$ cat config.mk
export PLATFORM = asap7
export DESIGN_NAME = ref_bank_wr_ctrl_flat
export DESIGN_NICKNAME = d
export VERILOG_FILES = /design/src/rtl/ref_bank_wr_ctrl_if.sv /design/src/rtl/ref_bank_wr_ctrl.sv /design/src/flat_wrapper.sv
export SDC_FILE = /design/constraint.sdc
export NUM_CORES = 1
export LEC_CHECK = 0
export ABC_AREA = 0
export BUFFER_PORTS_ARGS = -buffer_cell BUFx2_ASAP7_75t_R
export CAP_MARGIN = 20
export CORE_ASPECT_RATIO = 1.75
export CORE_UTILIZATION = 37
export CORNER = WC
export CTS_BUF_LIST = BUFx8_ASAP7_75t_R BUFx16f_ASAP7_75t_R
export DETAILED_ROUTE_END_ITERATION = 10
export GPL_TIMING_DRIVEN = 0
export PLACE_DENSITY = 0.66
export SLEW_MARGIN = 5
export SYNTH_ARGS = -nofsm -noshare
export SYNTH_HDL_FRONTEND = slang
export SYNTH_SLANG_ARGS = --single-unit
$ cat constraint.sdc
# times in ps, capacitances in fF
create_clock -name clk -period 345 [get_ports clk]
set_clock_uncertainty 5 [all_clocks]
set_input_delay 17.25 -clock clk [delete_from_list [all_inputs] [get_ports clk]]
set_output_delay 17.25 -clock clk [all_outputs]
set_load 1 [all_outputs]
$ cat src/rtl/ref_bank_wr_ctrl_if.sv
// ============================================================================
// Module      : ref_bank_wr_ctrl_if
// Description : Upstream word handshake and bank-side write bus for
//               ref_bank_wr_ctrl.
// Revision    : 1.0 - initial release
// ============================================================================
`default_nettype none

interface ref_bank_wr_ctrl_if #(
    parameter int NUM_BANK = 4,
    parameter int DW       = 64
);
    logic                in_valid;
    logic [DW-1:0]       in_data;
    logic                in_ready;
    logic [DW-1:0]       ref_out;
    logic                beg_en;
    logic [NUM_BANK-1:0] bank_sel;

    modport master (
        output in_valid,
        output in_data,
        input  in_ready,
        input  ref_out,
        input  beg_en,
        input  bank_sel
    );

    modport slave (
        input  in_valid,
        input  in_data,
        output in_ready,
        output ref_out,
        output beg_en,
        output bank_sel
    );
endinterface

`default_nettype wire

$ cat src/rtl/ref_bank_wr_ctrl.sv
// ============================================================================
// Module      : ref_bank_wr_ctrl
// Description : Round-robin feeder that spreads a reference-word stream over
//               NUM_BANK banks in SEG_LEN-word segments. Optional stall
//               counter enabled by macro REF_WR_STALL_CNT_EN.
// Revision    : 1.0 - initial release
// ============================================================================
`default_nettype none

module ref_bank_wr_ctrl #(
    parameter int NUM_BANK     = 4,
    parameter int SEG_LEN      = 24,
    parameter int SEG_PER_BANK = 4,
    parameter int DW           = 64,
    localparam int BANK_W      = (NUM_BANK > 1) ? $clog2(NUM_BANK) : 1,
    localparam int SEG_W       = (SEG_PER_BANK > 1) ? $clog2(SEG_PER_BANK) : 1
) (
    input  wire logic              clk,
    input  wire logic              rst_n,
    input  wire logic              start,
    ref_bank_wr_ctrl_if.slave      bus,
    output logic [BANK_W-1:0]      bank_idx,
    output logic [SEG_W-1:0]       seg_idx,
    output logic                   busy,
    output logic                   done
`ifdef REF_WR_STALL_CNT_EN
    ,
    output logic [15:0]            stall_cnt
`endif
);

    localparam int WC_W = (SEG_LEN > 1) ? $clog2(SEG_LEN) : 1;

    localparam logic [WC_W-1:0]   c_word_last = WC_W'(SEG_LEN - 1);
    localparam logic [BANK_W-1:0] c_bank_last = BANK_W'(NUM_BANK - 1);
    localparam logic [SEG_W-1:0]  c_seg_last  = SEG_W'(SEG_PER_BANK - 1);

    typedef enum logic [1:0] {
        S_IDLE = 2'd0,
        S_LOAD = 2'd1,
        S_DONE = 2'd2
    } state_t;

    state_t              r_state;
    state_t              w_state_nxt;
    logic [WC_W-1:0]     r_word_cnt;
    logic [BANK_W-1:0]   r_bank_idx;
    logic [SEG_W-1:0]    r_seg_idx;
    logic [DW-1:0]       r_ref_out;
    logic                r_beg_en;
    logic [NUM_BANK-1:0] r_bank_sel;
    logic                r_done;
    logic                w_in_ready;
    logic                w_busy;
    logic                w_accept;
    logic                w_seg_end;
    logic                w_bank_wrap;
    logic                w_last;

    assign w_accept    = bus.in_valid & w_in_ready;
    assign w_seg_end   = (r_word_cnt == c_word_last);
    assign w_bank_wrap = w_seg_end & (r_bank_idx == c_bank_last);
    assign w_last      = w_bank_wrap & (r_seg_idx == c_seg_last);

    always_ff @(posedge clk or negedge rst_n) begin
        if (!rst_n) begin
            r_state <= S_IDLE;
        end else begin
            r_state <= w_state_nxt;
        end
    end

    always_comb begin
        w_state_nxt = r_state;
        w_in_ready  = 1'b0;
        w_busy      = 1'b0;
        case (r_state)
            S_IDLE: begin
                if (start) begin
                    w_state_nxt = S_LOAD;
                end
            end
            S_LOAD: begin
                w_in_ready = 1'b1;
                w_busy     = 1'b1;
                if (bus.in_valid && w_last) begin
                    w_state_nxt = S_DONE;
                end
            end
            S_DONE: begin
                w_busy      = 1'b1;
                w_state_nxt = S_IDLE;
            end
            default: begin
                w_state_nxt = S_IDLE;
            end
        endcase
    end

    // Counters only move on an accept, so they are already zero on every
    // return to IDLE and need no explicit clear on start.
    always_ff @(posedge clk or negedge rst_n) begin
        if (!rst_n) begin
            r_word_cnt <= '0;
            r_bank_idx <= '0;
            r_seg_idx  <= '0;
        end else if (w_accept) begin
            if (w_seg_end) begin
                r_word_cnt <= '0;
                if (w_bank_wrap) begin
                    r_bank_idx <= '0;
                    r_seg_idx  <= (r_seg_idx == c_seg_last) ? '0 : r_seg_idx + 1'b1;
                end else begin
                    r_bank_idx <= r_bank_idx + 1'b1;
                end
            end else begin
                r_word_cnt <= r_word_cnt + 1'b1;
            end
        end
    end

    // ref_out holds through stalls; only the strobes drop.
    always_ff @(posedge clk or negedge rst_n) begin
        if (!rst_n) begin
            r_ref_out  <= '0;
            r_beg_en   <= 1'b0;
            r_bank_sel <= '0;
            r_done     <= 1'b0;
        end else begin
            r_beg_en   <= w_accept;
            r_done     <= w_accept & w_last;
            r_bank_sel <= w_accept ? (NUM_BANK'(1) << r_bank_idx) : '0;
            if (w_accept) begin
                r_ref_out <= bus.in_data;
            end
        end
    end

`ifdef REF_WR_STALL_CNT_EN
    logic [15:0] r_stall_cnt;

    always_ff @(posedge clk or negedge rst_n) begin
        if (!rst_n) begin
            r_stall_cnt <= '0;
        end else if (r_state == S_IDLE && start) begin
            r_stall_cnt <= '0;
        end else if (r_state == S_LOAD && !bus.in_valid && r_stall_cnt != 16'hFFFF) begin
            r_stall_cnt <= r_stall_cnt + 16'd1;
        end
    end

    assign stall_cnt = r_stall_cnt;
`endif

    assign bus.in_ready = w_in_ready;
    assign bus.ref_out  = r_ref_out;
    assign bus.beg_en   = r_beg_en;
    assign bus.bank_sel = r_bank_sel;
    assign bank_idx     = r_bank_idx;
    assign seg_idx      = r_seg_idx;
    assign busy         = w_busy;
    assign done         = r_done;

endmodule

`default_nettype wire

$ cat src/flat_wrapper.sv
// flat-port wrapper written by rule: the top's interface ports become plain ports
module ref_bank_wr_ctrl_flat 
#(
    parameter int NUM_BANK     = 4,
    parameter int SEG_LEN      = 24,
    parameter int SEG_PER_BANK = 4,
    parameter int DW           = 64,
    localparam int BANK_W      = (NUM_BANK > 1) ? $clog2(NUM_BANK) : 1,
    localparam int SEG_W       = (SEG_PER_BANK > 1) ? $clog2(SEG_PER_BANK) : 1
)
  (clk, rst_n, start, bank_idx, seg_idx, busy, done, bus_in_valid, bus_in_data, bus_in_ready, bus_ref_out, bus_beg_en, bus_bank_sel);
  ref_bank_wr_ctrl_if #(.NUM_BANK(NUM_BANK), .DW(DW)) bus_i ();
  input  wire logic clk;
  input  wire logic rst_n;
  input  wire logic start;
  output logic [BANK_W-1:0] bank_idx;
  output logic [SEG_W-1:0] seg_idx;
  output logic busy;
  output logic done;
  input wire logic [$bits(bus_i.in_valid)-1:0] bus_in_valid;
  input wire logic [$bits(bus_i.in_data)-1:0] bus_in_data;
  output wire logic [$bits(bus_i.in_ready)-1:0] bus_in_ready;
  output wire logic [$bits(bus_i.ref_out)-1:0] bus_ref_out;
  output wire logic [$bits(bus_i.beg_en)-1:0] bus_beg_en;
  output wire logic [$bits(bus_i.bank_sel)-1:0] bus_bank_sel;
  assign bus_i.in_valid = bus_in_valid;
  assign bus_i.in_data = bus_in_data;
  assign bus_in_ready = bus_i.in_ready;
  assign bus_ref_out = bus_i.ref_out;
  assign bus_beg_en = bus_i.beg_en;
  assign bus_bank_sel = bus_i.bank_sel;
  ref_bank_wr_ctrl #(.NUM_BANK(NUM_BANK), .SEG_LEN(SEG_LEN), .SEG_PER_BANK(SEG_PER_BANK), .DW(DW)) u_core (.clk(clk), .rst_n(rst_n), .start(start), .bus(bus_i), .bank_idx(bank_idx), .seg_idx(seg_idx), .busy(busy), .done(done));
endmodule
==> results_dict.tcl <==
set metrics [dict create \
    status "complete, but fails checks" \
    violations "setup timing" \
    die_x_um 10.8 \
    synth_cell_types 22 \
    ios 144 \
    die_area_um2 188 \
    drt-m2-wl_um 363 \
    critPathMaxFanout 4 \
    fin_ws_ps -9.33 \
    synth_top_area_share_pct 61.1 \
    antennaDiodeCount 0 \
    power_per_cell_area_nw_per_um2 6920 \
    avgSynthCellArea_um2 0.148 \
    async_flop_share_pct 100 \
    critPathLaunchType "flip-flop" \
    worstPathArrival_ps 399 \
    clk_pin_slew_ps 24 \
    fin_nets 729 \
    drc_errors 0 \
    firstDrtPassIters 4 \
    rows 56 \
    hold_viol 0 \
    rsz0062_at_grt "yes" \
    start_util_pct 38.0 \
    power_leakage_nw 786 \
    syn2layout_area_growth_pct 56.6 \
    tns_ps -88.1 \
    switching_power_mw 0.159 \
    netlist_area_um2 50.3 \
    highest_layer "M5" \
    hold_class "input port to flip-flop" \
    grtUsageTotal_pct 8.33 \
    grt_pass1_vias 4266 \
    die_h_um 17.4 \
    wl_per_cell_um 1.58 \
    portBuffers 143 \
    ys_ff_latch 81 \
    place.gp.congestion 0.535 \
    cts_root_buf "BUFx8" \
    p_seq_share_pct 42.2 \
    pwr-share-clk_pct 28.0 \
    ctsHtreeMaxLevel 3 \
    wl_um 1230 \
    synth_ff_type "DFFASRHQNx1" \
    synth.largest_area_cell "DFFASRHQNx1" \
    m3_length_um 673 \
    worst_hold_slack_ps 10.7 \
    via_per_inst 5.18 \
    peakVddDrop_mv 2.51 \
    drtIter0Drc 106 \
    yosys_warnings 1 \
    vias 4027 \
    criticalPathCategory "flip-flop to flip-flop" \
    final_cells 777 \
    overflow 0 \
    dp_cells 677 \
    fmax_ghz 2.82 \
    intPower_mw 0.385 \
    worstPathRequired_ps 390 \
    finalSetupViolCount 51 \
    max_cap_violations 0 \
    clock_latency_ps 76 \
    worstMarginPinSlew_ps 84.3 \
    synthTopCellsByCount "DFFASRHQNx1, INVx1, AND2x2, AO21x1, BUFx2" \
    max_slew_margin_pct 73.6 \
    synthCells 340 \
    cts_made_buffers 9 \
    fin_crit_sh_pct 103 \
    synthMostInstantiatedCell "DFFASRHQNx1" \
    cts_tree "built" \
    routed-wl-m4_um 96 \
    p_sw_share_pct 29.2 \
    clock_sinks 81 \
    fin_util_pct 59.5 \
    slew_viol_final 0 \
    core_um2 132 \
    seq_area_frac_synth_pct 61.1 \
    cp-end-kind "flip-flop" \
    antenna_left 0 \
    fin_crit_ps 354 \
    cts_buffer_depth 2 \
    grt_pass1_wl_um 1960 \
    grt_start_max_net_pins 38 \
    dp_hpwl_um 911 \
    combinationalPowerShare_pct 29.8 \
    synthTopCellsByArea "DFFASRHQNx1, AND2x2, AO21x1" \
    drive_above_1_share_pct 51.0 \
    fin_total_pwr_mw 0.544 \
]
layer usage:
layer	up-vias	global-route usage [%]
M1	1580	-
M5	0	4.20
M6	0	0
M2	2109	14.8
M3	236	18.7
M7	-	0
M4	102	2.66
sequential cells by signal, indices dropped and copies added (netlist names):
register and cells:
u_core.bus.bank_sel 4, u_core.seg_idx 2, u_core.r_state 2, u_core.bus.beg_en 1, u_core.bus.ref_out 64, u_core.done 1, u_core.bank_idx 2, u_core.r_word_cnt 5
repair_timing:
action                                  CTS  global route
pin swaps                                 9             5
setup buffers                            13             2
hold buffers                             68             0
endpoints found under the setup margin   76            67
cloned                                    1             2
gates resized for setup                  28             5
hold endpoints to repair                146             0
placed cells by master, fill, tap and decap left out:
master         n
BUFx2        222
INVx1         81
DFFASRHQNx1   81
TIEHIx1       81
AO21x1        64
AND2x2        44
AND2x4        20
BUFx8         10
BUFx3          8
AND3x1         6
BUFx6f         6
NOR2x1         5
OA21x2         4
XNOR2x2        4
INVx2          3
BUFx12f        3
OR4x1          3
INVx3          3
OR3x1          2
OR2x2          2
BUFx4          2
BUFx16f        2
OR3x2          1
INVx5          1
XOR2x2         1
OR5x1          1
OR5x2          1
BUFx4f         1
AND5x1         1
OA211x2        1
AOI21x1        1
layout make-up:
class                   count  area [µm²]
well taps                 112        3.27
clock buffers              10        1.75
flip-flops and latches     81        30.7
repair inverters            1      0.0729
inverters                  82        3.67
clock inverters             5       0.292
tie cells                  81        3.54
fillers                   712        53.6
multi-input cells         161        15.9
plain buffers              14        1.97
repair buffers            230        17.5
critical path, cell delays in order (launching register included):
cell and delay, ps:
DFFASRHQNx1 96, BUFx2 45, OR5x1 76, OR3x1 58, XNOR2x2 48
power by group through the flow:
stage	Clock, mW	Combinational [mW]	Sequential (mW)
floorplan	0	0.0833	0.233
global placement	0	0.131	0.236
detailed placement	0	0.134	0.236
CTS	0.155	0.159	0.229
global route	0.162	0.172	0.231
finish	0.152	0.162	0.230
cells by family (layout without fill, tap and decap cells):
family	after synthesis	in the layout	synth area share [%]
other	1	81	0.0870
AO/OA/AOI/OAI	70	70	12.4
XOR/XNOR	5	5	1.60
AND/OR/NAND/NOR	86	86	15.3
flip-flops	81	81	61.1
buffers and inverters	97	342	9.54
stage by stage:
step	setup WS, ps	cell area [µm²]
global route	-15.3	78.7
detailed placement	-72.0	69.5
CTS	-6.39	78.3
finish	-9.33	78.7
floorplan	-30.7	55.1
global placement	-69.2	68.8
path summary, 6_finish.rpt:
kind,from,slack (ps),end,cells after the start
min in group asynchronous,rst_n,18,u_core.bus.ref_out[11],4
max in group asynchronous,rst_n,282,u_core.bus.ref_out[45],4
hold reg to reg,u_core.seg_idx[1],87,u_core.done,1
setup / recovery,u_core.r_state[0],-9,u_core.seg_idx[1],4
hold / removal,start,11,u_core.r_state[0],3
setup reg to reg,u_core.r_state[0],-9,u_core.seg_idx[1],4
Power figures use the tool's default switching activity.
